--- config.mk ---
export PLATFORM = ihp-sg13g2
export DESIGN_NAME = dcache_ctrl
export DESIGN_NICKNAME = d
export VERILOG_FILES = /design/src/rtl/dcache_ctrl.sv
export SDC_FILE = /design/constraint.sdc
export NUM_CORES = 1
export LEC_CHECK = 0
export BUFFER_PORTS_ARGS = -buffer_cell sg13g2_buf_2
export CAP_MARGIN = 20
export CORE_MARGIN = 20
export CORE_UTILIZATION = 67
export DETAILED_ROUTE_END_ITERATION = 8
export HOLD_SLACK_MARGIN = 0.15
export PLACE_DENSITY = 0.88
export SETUP_SLACK_MARGIN = 0.15
export SLEW_MARGIN = 10
export SYNTH_ARGS = -nofsm -noshare
export SYNTH_HDL_FRONTEND = slang
export SYNTH_SLANG_ARGS = --single-unit
--- constraint.sdc ---
create_clock -name clk -period 5.81 [get_ports clk]
set_input_delay 1.743 -clock clk [delete_from_list [all_inputs] [get_ports clk]]
set_output_delay 1.743 -clock clk [all_outputs]
set_load 0.02 [all_outputs]
--- src/rtl/dcache_ctrl.sv ---
// Direct-mapped, write-back, write-allocate data cache controller.
// Define DCACHE_STATS_EN to add saturating hit_count/miss_count outputs.
module dcache_ctrl #(
  parameter int ADDR_W   = 8,
  parameter int DATA_W   = 8,
  parameter int INDEX_W  = 3,
  parameter int OFFSET_W = 2
) (
  input  logic              clk,
  input  logic              rst,
  input  logic              read,
  input  logic              write,
  input  logic [ADDR_W-1:0] address,
  input  logic [DATA_W-1:0] write_data,
  output logic [DATA_W-1:0] read_data,
  output logic              busy_wait,
  output logic              mem_read,
  output logic              mem_write,
  output logic [ADDR_W-1:0] mem_address,
  output logic [DATA_W-1:0] mem_write_data,
  input  logic [DATA_W-1:0] mem_read_data,
  input  logic              mem_busy_wait
`ifdef DCACHE_STATS_EN
  ,
  output logic [15:0]       hit_count,
  output logic [15:0]       miss_count
`endif
);

  localparam int TAG_W = ADDR_W - INDEX_W - OFFSET_W;
  localparam int LINES = 1 << INDEX_W;
  localparam int BLK   = 1 << OFFSET_W;

  typedef enum logic [1:0] {IDLE, WB, FILL, UPD} state_t;

  state_t state_q, state_d;

  logic [DATA_W-1:0]   data_q [LINES][BLK];
  logic [TAG_W-1:0]    tag_q  [LINES];
  logic [LINES-1:0]    valid_q, dirty_q;

  logic [OFFSET_W-1:0] k_q, k_d;
  logic [INDEX_W-1:0]  idx_q, idx_d;
  logic [TAG_W-1:0]    rtag_q, rtag_d;
  logic                mrd_q, mrd_d;
  logic                mwr_q, mwr_d;
  logic [ADDR_W-1:0]   maddr_q, maddr_d;
  logic [DATA_W-1:0]   mwd_q, mwd_d;

  logic [TAG_W-1:0]    a_tag;
  logic [INDEX_W-1:0]  a_idx;
  logic [OFFSET_W-1:0] a_off;
  logic                rd_req, wr_req, req;
  logic                hit, hit_wr, last;
  logic                fill_we, upd;

  assign a_tag  = address[ADDR_W-1 -: TAG_W];
  assign a_idx  = address[OFFSET_W +: INDEX_W];
  assign a_off  = address[OFFSET_W-1:0];
  assign rd_req = read & ~write;
  assign wr_req = write & ~read;
  assign req    = rd_req | wr_req;
  assign hit    = (state_q == IDLE) && valid_q[a_idx]
                  && (tag_q[a_idx] == a_tag);
  assign hit_wr = wr_req && hit;
  assign last   = (k_q == {OFFSET_W{1'b1}});

  assign busy_wait      = req && ((state_q != IDLE) || !hit);
  assign read_data      = (rd_req && hit) ? data_q[a_idx][a_off] : '0;
  assign mem_read       = mrd_q;
  assign mem_write      = mwr_q;
  assign mem_address    = maddr_q;
  assign mem_write_data = mwd_q;

  // Miss sequencing: write back victim bytes, refill, then install the tag.
  always_comb begin
    state_d = state_q;
    k_d     = k_q;
    idx_d   = idx_q;
    rtag_d  = rtag_q;
    mrd_d   = mrd_q;
    mwr_d   = mwr_q;
    maddr_d = maddr_q;
    mwd_d   = mwd_q;
    fill_we = 1'b0;
    upd     = 1'b0;
    unique case (state_q)
      IDLE: begin
        if (req && !hit) begin
          idx_d   = a_idx;
          rtag_d  = a_tag;
          k_d     = '0;
          state_d = (valid_q[a_idx] && dirty_q[a_idx]) ? WB : FILL;
        end
      end
      WB: begin
        if (!mwr_q) begin
          mwr_d   = 1'b1;
          maddr_d = {tag_q[idx_q], idx_q, k_q};
          mwd_d   = data_q[idx_q][k_q];
        end else if (!mem_busy_wait) begin
          mwr_d = 1'b0;
          k_d   = k_q + 1'b1;
          if (last) state_d = FILL;
        end
      end
      FILL: begin
        if (!mrd_q) begin
          mrd_d   = 1'b1;
          maddr_d = {rtag_q, idx_q, k_q};
        end else if (!mem_busy_wait) begin
          mrd_d   = 1'b0;
          fill_we = 1'b1;
          k_d     = k_q + 1'b1;
          if (last) state_d = UPD;
        end
      end
      UPD: begin
        upd     = 1'b1;
        state_d = IDLE;
      end
    endcase
  end

  // Control state and registered memory-side outputs.
  always_ff @(posedge clk or negedge rst) begin
    if (!rst) begin
      state_q <= IDLE;
      k_q     <= '0;
      idx_q   <= '0;
      rtag_q  <= '0;
      mrd_q   <= 1'b0;
      mwr_q   <= 1'b0;
      maddr_q <= '0;
      mwd_q   <= '0;
    end else begin
      state_q <= state_d;
      k_q     <= k_d;
      idx_q   <= idx_d;
      rtag_q  <= rtag_d;
      mrd_q   <= mrd_d;
      mwr_q   <= mwr_d;
      maddr_q <= maddr_d;
      mwd_q   <= mwd_d;
    end
  end

  // Line status bits; reset invalidates every line.
  always_ff @(posedge clk or negedge rst) begin
    if (!rst) begin
      valid_q <= '0;
      dirty_q <= '0;
    end else if (upd) begin
      valid_q[idx_q] <= 1'b1;
      dirty_q[idx_q] <= 1'b0;
    end else if (hit_wr) begin
      dirty_q[a_idx] <= 1'b1;
    end
  end

  // Data and tag storage (not reset).
  always_ff @(posedge clk) begin
    if (fill_we) data_q[idx_q][k_q] <= mem_read_data;
    else if (hit_wr) data_q[a_idx][a_off] <= write_data;
    if (upd) tag_q[idx_q] <= rtag_q;
  end

`ifdef DCACHE_STATS_EN
  logic        miss_pend_q;
  logic [15:0] hit_cnt_q, miss_cnt_q;

  assign hit_count  = hit_cnt_q;
  assign miss_count = miss_cnt_q;

  // Classify each completed request by whether its first lookup hit.
  always_ff @(posedge clk or negedge rst) begin
    if (!rst) begin
      miss_pend_q <= 1'b0;
      hit_cnt_q   <= '0;
      miss_cnt_q  <= '0;
    end else if (req && !hit && (state_q == IDLE)) begin
      miss_pend_q <= 1'b1;
    end else if (req && hit) begin
      miss_pend_q <= 1'b0;
      if (miss_pend_q) begin
        if (miss_cnt_q != 16'hFFFF) miss_cnt_q <= miss_cnt_q + 16'd1;
      end else begin
        if (hit_cnt_q != 16'hFFFF) hit_cnt_q <= hit_cnt_q + 16'd1;
      end
    end
  end
`endif

endmodule

==> reports/qor.txt, run 1 <==
outcome: finished clean
fin crit share: 92.7%
Slew HR: 58.8%
cells along the critical path: buf_2, buf_1, mux2_2, mux4_1, xnor2_1, nand4_1, nor2_1, nand3b_1, buf_1, a21oi_1, buf_2
delay-heaviest family, CP: buffers and inverters
number of routed nets with antenna violations: 0
Compound-Gate Fraction of Synth Area: 7.01%
DP HPWL: 49000 um
clock share of power: 24.4%
Worst setup EP type: output port
endpoints failing setup: 0
DIE HEIGHT: 258 um
Slowest cell on crit path: buf_1
Clock Tree Buf Depth: 3
worst hold path type: flop to flop
largest net degree at the start of global routing: 9
IO buf count: 55
most frequent cells in the layout: 324 x dfrbpq_1, 280 x tiehi, 278 x mux2_1
H-tree levels: 3
clock buffer count from CTS: 50
worst-margin pin slew: 1.03 ns
# diodes: 0
top cells by area, synth: dfrbpq_1 50%, mux2_1 16%, mux4_1 11%
Fin Setup TNS: 0 ns
#FFs+latches synth: 324
DRC Markers: 0
CTS tree: built
share of layout cells above drive strength 1: 9.81%
internal power: 6240 uW
Layout area overhead: 10.6%
Pleak: 0.999 uW
Hold Buf Count CTS: 0
post-layout util: 75.2%
# Taps: 0
Clock Skew: 0.0113 ns
CTS clock-pin slew for the worst setup and hold paths: 0.03 ns
sequential area share after synthesis: 49.8%
root buf cell: buf_8
Yosys warning count: 1
Post-CTS Setup Bufs: 0
wire length on Metal3: 30800 um
All-Layer GR Usage: 13.7%
die width: 258 um
largest family of logic cells by synthesized area: multiplexers
mean area per synthesized cell: 24.2 sq um
Sink Count: 324
row count: 57
CTS resizes: 0
Netlist cell types: 31
# IOs: 56
Nets: 1685
DR WL Metal4: 7050 um
# fillers: 1720
Metal2 WL: 31300 um
commonest non-fill, non-tap cell in the layout: dfrbpq_1
top cell type's share of synthesized area: 49.8%
Worst-Skew Late Latency: 0.33 ns
crit-path max FO: 8
core footprint: 47000 sq um
switch share: 23.3%
largest stage delay on the critical path: 0.29 ns
first-pass GRT wire length: 102000 um
Tmin final: 5.39 ns
initial core utilization: 67.9%
Synth Instances: 1320
critical path class: input pin to output port
max-fanout violation count: 0
GRT overflow: 0
drt pass-1 iters: 5
Worst Path Required: 4.07 ns
Post-Syn Area: 31900 sq um
initial DRC count: 1319
power per cell area: 231 nW/um^2
vias per cell: 7.63
sequential power share: 55.1%
multiplexer share of the synthesized area: 30.1%
fin. max-slew vios: 0
Worst Setup Start Kind: input pin
Max Fclk: 186 MHz
post-synthesis xor/xnor area fraction: 0.228%
Post-Route WL: 69600 um
placed insts: 1604
Peak VDD IR: 0.00235 V
RSZ-0062 raised after global routing: false
Critical Path AT: 3.64 ns
Comb pwr share: 20.4%
R2R setup slack: 3.00 ns
die area: 66700 sq um
wire per inst: 41.9 um
Sw Pwr: 1900 uW
DR vias: 12.7k
Synth area leader: dfrbpq_1
non-filler cells, final: 1662
Overall Power: 8140 uW
initial antenna violation count: 0
Max Cap Viol: 0
vias in the first global route: 12.4k
final-report hold violation count: 0
gpl congestion: 0.524
simple-gate share of the synthesized area: 4.72%
Buf+Inv Stages, Crit Path: 4
==> flip-flops by register name, indices dropped and copies added, names as in the netlist <==
register and count:
idx_q 3, mem_write 1, dirty_q 8, k_q 2, mem_write_data 8, valid_q 8
data_q 256, state_q 2, tag_q 24, mem_read 1, mem_address 8, rtag_q 3
==> cells by family after synthesis <==
group / after synthesis
flops: 324
xor+xnor: 5
simple gates: 158
compound gates: 215
buf+inv: 198
mux: 419
other cells: 1
==> area by class of cell <==
type | instances | area [sq um] | area share [%]
clock buffers | 57 | 2390 | 6.77
tie cells | 280 | 2030 | 5.76
flip-flops and latches | 324 | 15900 | 45.0
repair buffers | 194 | 1520 | 4.29
clock inverters | 1 | 10.9 | 0.0308
multi-input cells | 797 | 13400 | 38.0
inverters | 9 | 50.8 | 0.144
==> power by group through the flow <==
stage / registers (uW) / logic [uW] / clock network [uW]
after global routing: 4550 / 1760 / 2060
after floorplan: 4330 / 1280 / 0
final: 4490 / 1660 / 1990
after detailed placement: 4490 / 1600 / 0
after global placement: 4450 / 1560 / 0
after CTS: 4470 / 1630 / 1980
==> tightest hold or removal path, stage by stage, from the launching register on <==
cell and delay (ns):
dfrbpq_1 0.18, nand2b_1 0.05, o21ai_1 0.05
==> layer usage <==
metal	share of wire, %	global-route usage, %
Metal5	0.63	0.126
Metal4	10	2.37
Metal3	44	21.5
Metal2	45	32.1
==> cells in the mapped netlist <==
library cell / n
or4_1: 8
buf_16: 4
tiehi: 1
and3_1: 3
nor2_1: 16
buf_2: 28
a21oi_1: 30
nand2b_1: 13
or2_1: 11
dfrbpq_1: 324
nand3b_1: 2
xnor2_1: 5
inv_1: 8
a21o_1: 1
nor2b_1: 17
o21ai_1: 26
buf_8: 41
and2_1: 7
nand4_1: 38
mux4_1: 96
and4_1: 2
or3_1: 1
nand2_1: 25
mux2_1: 278
buf_1: 74
a22oi_1: 158
nor3_1: 4
mux2_2: 45
inv_2: 1
nand3_1: 11
buf_4: 42
==> final timing paths <==
kind	start	end	depth (start not counted)
max reg2reg	tag_q[0][1]	data_q[6][31]	9
min	dirty_q[2]	dirty_q[2]	2
min reg2reg	dirty_q[2]	dirty_q[2]	2
max in group asynchronous	rst	mem_write_data[2]	5
min in group asynchronous	rst	idx_q[2]	1
max	address[2]	read_data[1]	11
==> through the flow <==
step | area [sq um] | hold slack (ns) | worst slack [ns]
floorplan | 33900 | 0.267 | 0.996
global placement | 32900 | 0.280 | 0.455
detailed placement | 32900 | 0.286 | 0.442
CTS | 35300 | 0.305 | 0.424
global route | 35300 | 0.325 | 0.252
finish | 35300 | 0.310 | 0.423
No activity file was read; power rests on OpenSTA's default activity.
==> run 2: changes to the inputs <==
--- a/config.mk
+++ b/config.mk
@@ -12,6 +12,7 @@
 export DETAILED_ROUTE_END_ITERATION = 8
 export HOLD_SLACK_MARGIN = 0.15
 export PLACE_DENSITY = 0.88
+export RECOVER_POWER = 50
 export SETUP_SLACK_MARGIN = 0.15
 export SLEW_MARGIN = 10
 export SYNTH_ARGS = -nofsm -noshare
==> constraint.sdc (replaced) <==
create_clock -name clk -period 5.81 [get_ports clk]
set_input_delay 0.581 -clock clk [delete_from_list [all_inputs] [get_ports clk]]
set_output_delay 0.581 -clock clk [all_outputs]
set_load 0.02 [all_outputs]
==> reports/qor.txt, run 2 (same netlist as run 1, synthesis figures left out) <==
outcome: finished clean
core footprint: 47000 sq um
DIE HEIGHT: 258 um
largest stage delay on the critical path: 0.65 ns
row count: 57
RSZ-0062 raised after global routing: false
cells along the critical path: buf_1, buf_1, buf_1, buf_1, mux4_1, mux2_1, nand4_1, nor2_1, nand3b_1, a21oi_1, buf_2
Peak VDD IR: 0.00320 V
final-report hold violation count: 0
power per cell area: 231 nW/um^2
# Taps: 0
CTS tree: built
largest net degree at the start of global routing: 9
Clock Tree Buf Depth: 3
Critical Path AT: 3.52 ns
Worst setup EP type: output port
fin crit share: 70.5%
cell mode on critical path: buf_1
DP HPWL: 49500 um
vias in the first global route: 12.7k
drt pass-1 iters: 5
commonest non-fill, non-tap cell in the layout: dfrbpq_1
Worst Path Required: 5.23 ns
most frequent cells in the layout: 324 x dfrbpq_1, 280 x tiehi, 278 x mux2_1
H-tree levels: 3
Worst Setup Start Kind: input pin
Worst-Skew Late Latency: 0.32 ns
wire per inst: 43.5 um
clock buffer count from CTS: 50
Clock Skew: 0.0124 ns
Tmin final: 4.10 ns
first-pass GRT wire length: 105000 um
Post-Route WL: 72000 um
root buf cell: buf_8
Pleak: 1.01 uW
All-Layer GR Usage: 14.1%
number of routed nets with antenna violations: 0
worst-margin pin slew: 1.02 ns
Post-CTS Setup Bufs: 0
IO buf count: 55
CTS clock-pin slew for the worst setup and hold paths: 0.03 ns
worst hold path type: flop to flop
fin. max-slew vios: 0
Final WS setup: 1.71 ns
Max Cap Viol: 0
biggest regs: data_q: 256 flops, tag_q: 24 flops
DR vias: 12.7k
DRC Markers: 0
Layout area overhead: 10.3%
Slowest cell on crit path: nand3b_1
crit-path max FO: 8
initial DRC count: 1223
Biggest register: data_q
initial antenna violation count: 0
# IOs: 56
Slew HR: 59.2%
gpl congestion: 0.513
pre-CTS setup slack: 1.82 ns
vias per cell: 7.67
number of flip-flops in the largest register: 256
die width: 258 um
Max Fclk: 244 MHz
GRT overflow: 0
endpoints failing setup: 0
Nets: 1678
critical path class: input pin to output port
initial core utilization: 67.9%
share of layout cells above drive strength 1: 8.34%
Fin Setup TNS: 0 ns
CTS resizes: 0
# diodes: 0
max-fanout violation count: 0
Sink Count: 324
Hold Buf Count CTS: 0
die area: 66700 sq um
==> run 2: cell count changes in the layout (fill, tap and decap cells not counted) <==
cell	before	now
buf_2	59	34
buf_1	135	153
==> run 2: layer usage <==
metal / vias up / track usage, % / wire length, um
Metal3: 898 / 22.0 / 31500
Metal2: 6014 / 33.4 / 32700
Metal4: 61 / 2.37 / 7300
Metal1: 5720 / - / -
Metal5: - / 0.0889 / 518
==> run 2: cell type report <==
| cell class | count | area (sq um) |
|---|---|---|
| Clock buffer | 57 | 2390 |
| Clock inverter | 1 | 10.9 |
| Fill cell | 1716 | 11800 |
| Inverter | 9 | 50.8 |
| Multi-Input combinational cell | 797 | 13400 |
| Sequential cell | 324 | 15900 |
| Tie cell | 280 | 2030 |
| Timing Repair Buffer | 187 | 1420 |
==> run 2: through the flow <==
step	std cells	total power, uW	utilization [%]	hold slack, ns	instance area, sq um
after CTS	1655	8080	75.0	0.304	35200
after global placement	1597	6010	69.9	0.280	32800
after detailed placement	1597	6090	69.9	0.282	32800
after floorplan	1599	5610	-	0.267	33900
after global routing	1655	8350	75.0	0.320	35200
final	1655	8140	75.0	0.304	35200
==> run 2: worst paths after layout <==
kind / from / to / slack, ns / cells after the start
min reg2reg: mem_address[6] / mem_address[6] / 0.30 / 2
max in group asynchronous: rst / valid_q[2] / 4.30 / 5
max: address[2] / read_data[5] / 1.71 / 11
min in group asynchronous: rst / mem_address[6] / 0.49 / 1
max reg2reg: tag_q[1][1] / data_q[0][4] / 2.72 / 10
min: mem_address[6] / mem_address[6] / 0.30 / 2
==> run 2: worst max-delay path: cells and delay by family <==
family,cells,cell delay (ns)
AO/OA/AOI/OAI,1,0.30
buffers and inverters,5,1.03
multiplexers,2,0.33
AND/OR/NAND/NOR,3,1.28
==> run 2: report_power, final <==
part / switching (uW) / internal, uW
combinational: 815 / 862
sequential: 405 / 4060
clock: 682 / 1310
==> run 3: changes to the inputs <==
--- a/config.mk
+++ b/config.mk
@@ -8,10 +8,10 @@
 export BUFFER_PORTS_ARGS = -buffer_cell sg13g2_buf_2
 export CAP_MARGIN = 20
 export CORE_MARGIN = 20
-export CORE_UTILIZATION = 67
+export CORE_UTILIZATION = 62
 export DETAILED_ROUTE_END_ITERATION = 8
 export HOLD_SLACK_MARGIN = 0.15
-export PLACE_DENSITY = 0.88
+export PLACE_DENSITY = 0.83
 export RECOVER_POWER = 50
 export SETUP_SLACK_MARGIN = 0.15
 export SLEW_MARGIN = 10
==> constraint.sdc (replaced) <==
create_clock -name clk -period 3.95 [get_ports clk]
set_input_delay 0.395 -clock clk [delete_from_list [all_inputs] [get_ports clk]]
set_output_delay 0.395 -clock clk [all_outputs]
set_load 0.02 [all_outputs]
==> reports/qor.txt, run 3 (same netlist as run 1, synthesis figures left out) <==
outcome: finished clean
GRT overflow: 0
vias per cell: 7.31
Clock Tree Buf Depth: 3
number of flip-flops in the largest register: 256
vias in the first global route: 12.6k
commonest non-fill, non-tap cell in the layout: dfrbpq_1
RSZ-0062 raised after global routing: false
endpoints failing setup: 0
power per cell area: 339 nW/um^2
Final WS setup: 0.681 ns
# Taps: 0
# fillers: 2042
R2R depth: 9
core footprint: 50500 sq um
max-fanout violation count: 0
IO buf count: 55
Max Fclk: 306 MHz
Tmin final: 3.27 ns
row count: 59
Pleak: 1.21 uW
share of layout cells above drive strength 1: 8.51%
Slew HR: 64.0%
H-tree levels: 3
Hold Startpoint: address[7]
Fin Setup TNS: 0 ns
most frequent cells in the layout: 324 x dfrbpq_1, 280 x tiehi, 278 x mux2_1
first-pass GRT wire length: 102000 um
Hold Crit Depth: 2
Post-Route WL: 69900 um
die area: 71200 sq um
wire per inst: 41.6 um
number of routed nets with antenna violations: 0
Nets: 1704
# IOs: 56
clock buffer count from CTS: 50
Critical Path AT: 2.87 ns
root buf cell: buf_8
fin crit share: 82.8%
drt pass-1 iters: 5
Reg-to-Reg Start: tag_q[6][2]
DR vias: 12.3k
Hold Buf Count CTS: 0
fin. max-slew vios: 0
critical path class: input pin to output port
crit-path max FO: 8
Clock Skew: 0.0104 ns
Worst-Skew Late Latency: 0.33 ns
worst hold path type: input pin to flop
initial antenna violation count: 0
biggest regs: data_q: 256 flops, tag_q: 24 flops
Peak VDD IR: 0.00650 V
worst hold endpoint: rtag_q[2]
CTS clock-pin slew for the worst setup and hold paths: 0.02 ns
DIE HEIGHT: 267 um
All-Layer GR Usage: 12.6%
CTS tree: built
initial core utilization: 63.1%
post-layout util: 70.0%
largest net degree at the start of global routing: 9
gpl congestion: 0.542
# diodes: 0
DP HPWL: 50700 um
initial DRC count: 1005
Worst Path Required: 3.56 ns
Worst setup EP type: output port
Layout area overhead: 11.0%
reg2reg end: data_q[4][18]
R2R setup slack: 1.26 ns
worst-margin pin slew: 0.903 ns
Worst Setup Start Kind: input pin
Post-CTS Setup Bufs: 0
Fin Hold WS: 0.286 ns
die width: 267 um
Biggest register: data_q
DRC Markers: 0
final-report hold violation count: 0
CTS resizes: 0
Sink Count: 324
Max Cap Viol: 0
pre-CTS setup slack: 0.714 ns
run 3: routing by layer:
| metal | share of wire (%) | GRT usage [%] | wire [um] | vias to the layer above |
|---|---|---|---|---|
| Metal5 | 0.54 | 0.177 | 375 | - |
| Metal4 | 7.9 | 1.47 | 5530 | 24 |
| Metal3 | 45 | 20.3 | 31700 | 694 |
| Metal2 | 46 | 29.6 | 32200 | 5787 |
| Metal1 | - | - | - | 5777 |
run 3: report_power, final:
group	switching, uW	total (uW)	internal (uW)
Clock	1000	2930	1920
Combinational	1240	2500	1260
Sequential	576	6550	5980
Total	2820	12000	9160
run 3: worst max-delay path by stage:
| stage | startpoint | endpoint | slack [ns] | cells past startpoint |
|---|---|---|---|---|
| after floorplan | address[2] | read_data[0] | 1.83 | 12 |
| after global placement | address[4] | read_data[7] | 0.74 | 11 |
| after detailed placement | address[4] | read_data[7] | 0.71 | 11 |
| after CTS | address[4] | read_data[7] | 0.71 | 11 |
| after global routing | address[2] | read_data[7] | 0.52 | 12 |
| final | address[2] | read_data[7] | 0.68 | 12 |
run 3: stage by stage:
| step | std cells | power (uW) | cell area [sq um] |
|---|---|---|---|
| after floorplan | 1599 | 8250 | 33900 |
| after global placement | 1623 | 8910 | 33000 |
| after detailed placement | 1623 | 9000 | 33000 |
| after CTS | 1681 | 11900 | 35400 |
| after global routing | 1681 | 12300 | 35400 |
| final | 1681 | 12000 | 35400 |
run 3: layout make-up:
cell class	instances	area [sq um]	area share [%]
multi-input combinational	797	13400	37.9
clock inverter	1	10.9	0.0308
inverter	9	50.8	0.144
clock buffer	57	2390	6.75
tie	280	2030	5.74
timing repair buffer	213	1620	4.57
sequential	324	15900	44.9
run 3: critical path, stage by stage:
cell      delay [ns]
buf_1           0.14
buf_1           0.25
buf_1           0.25
mux4_1          0.23
mux2_1          0.13
nand4_1         0.35
buf_1           0.18
nor2_1          0.11
nand3b_1        0.11
buf_1           0.30
a21oi_1         0.26
buf_2           0.17
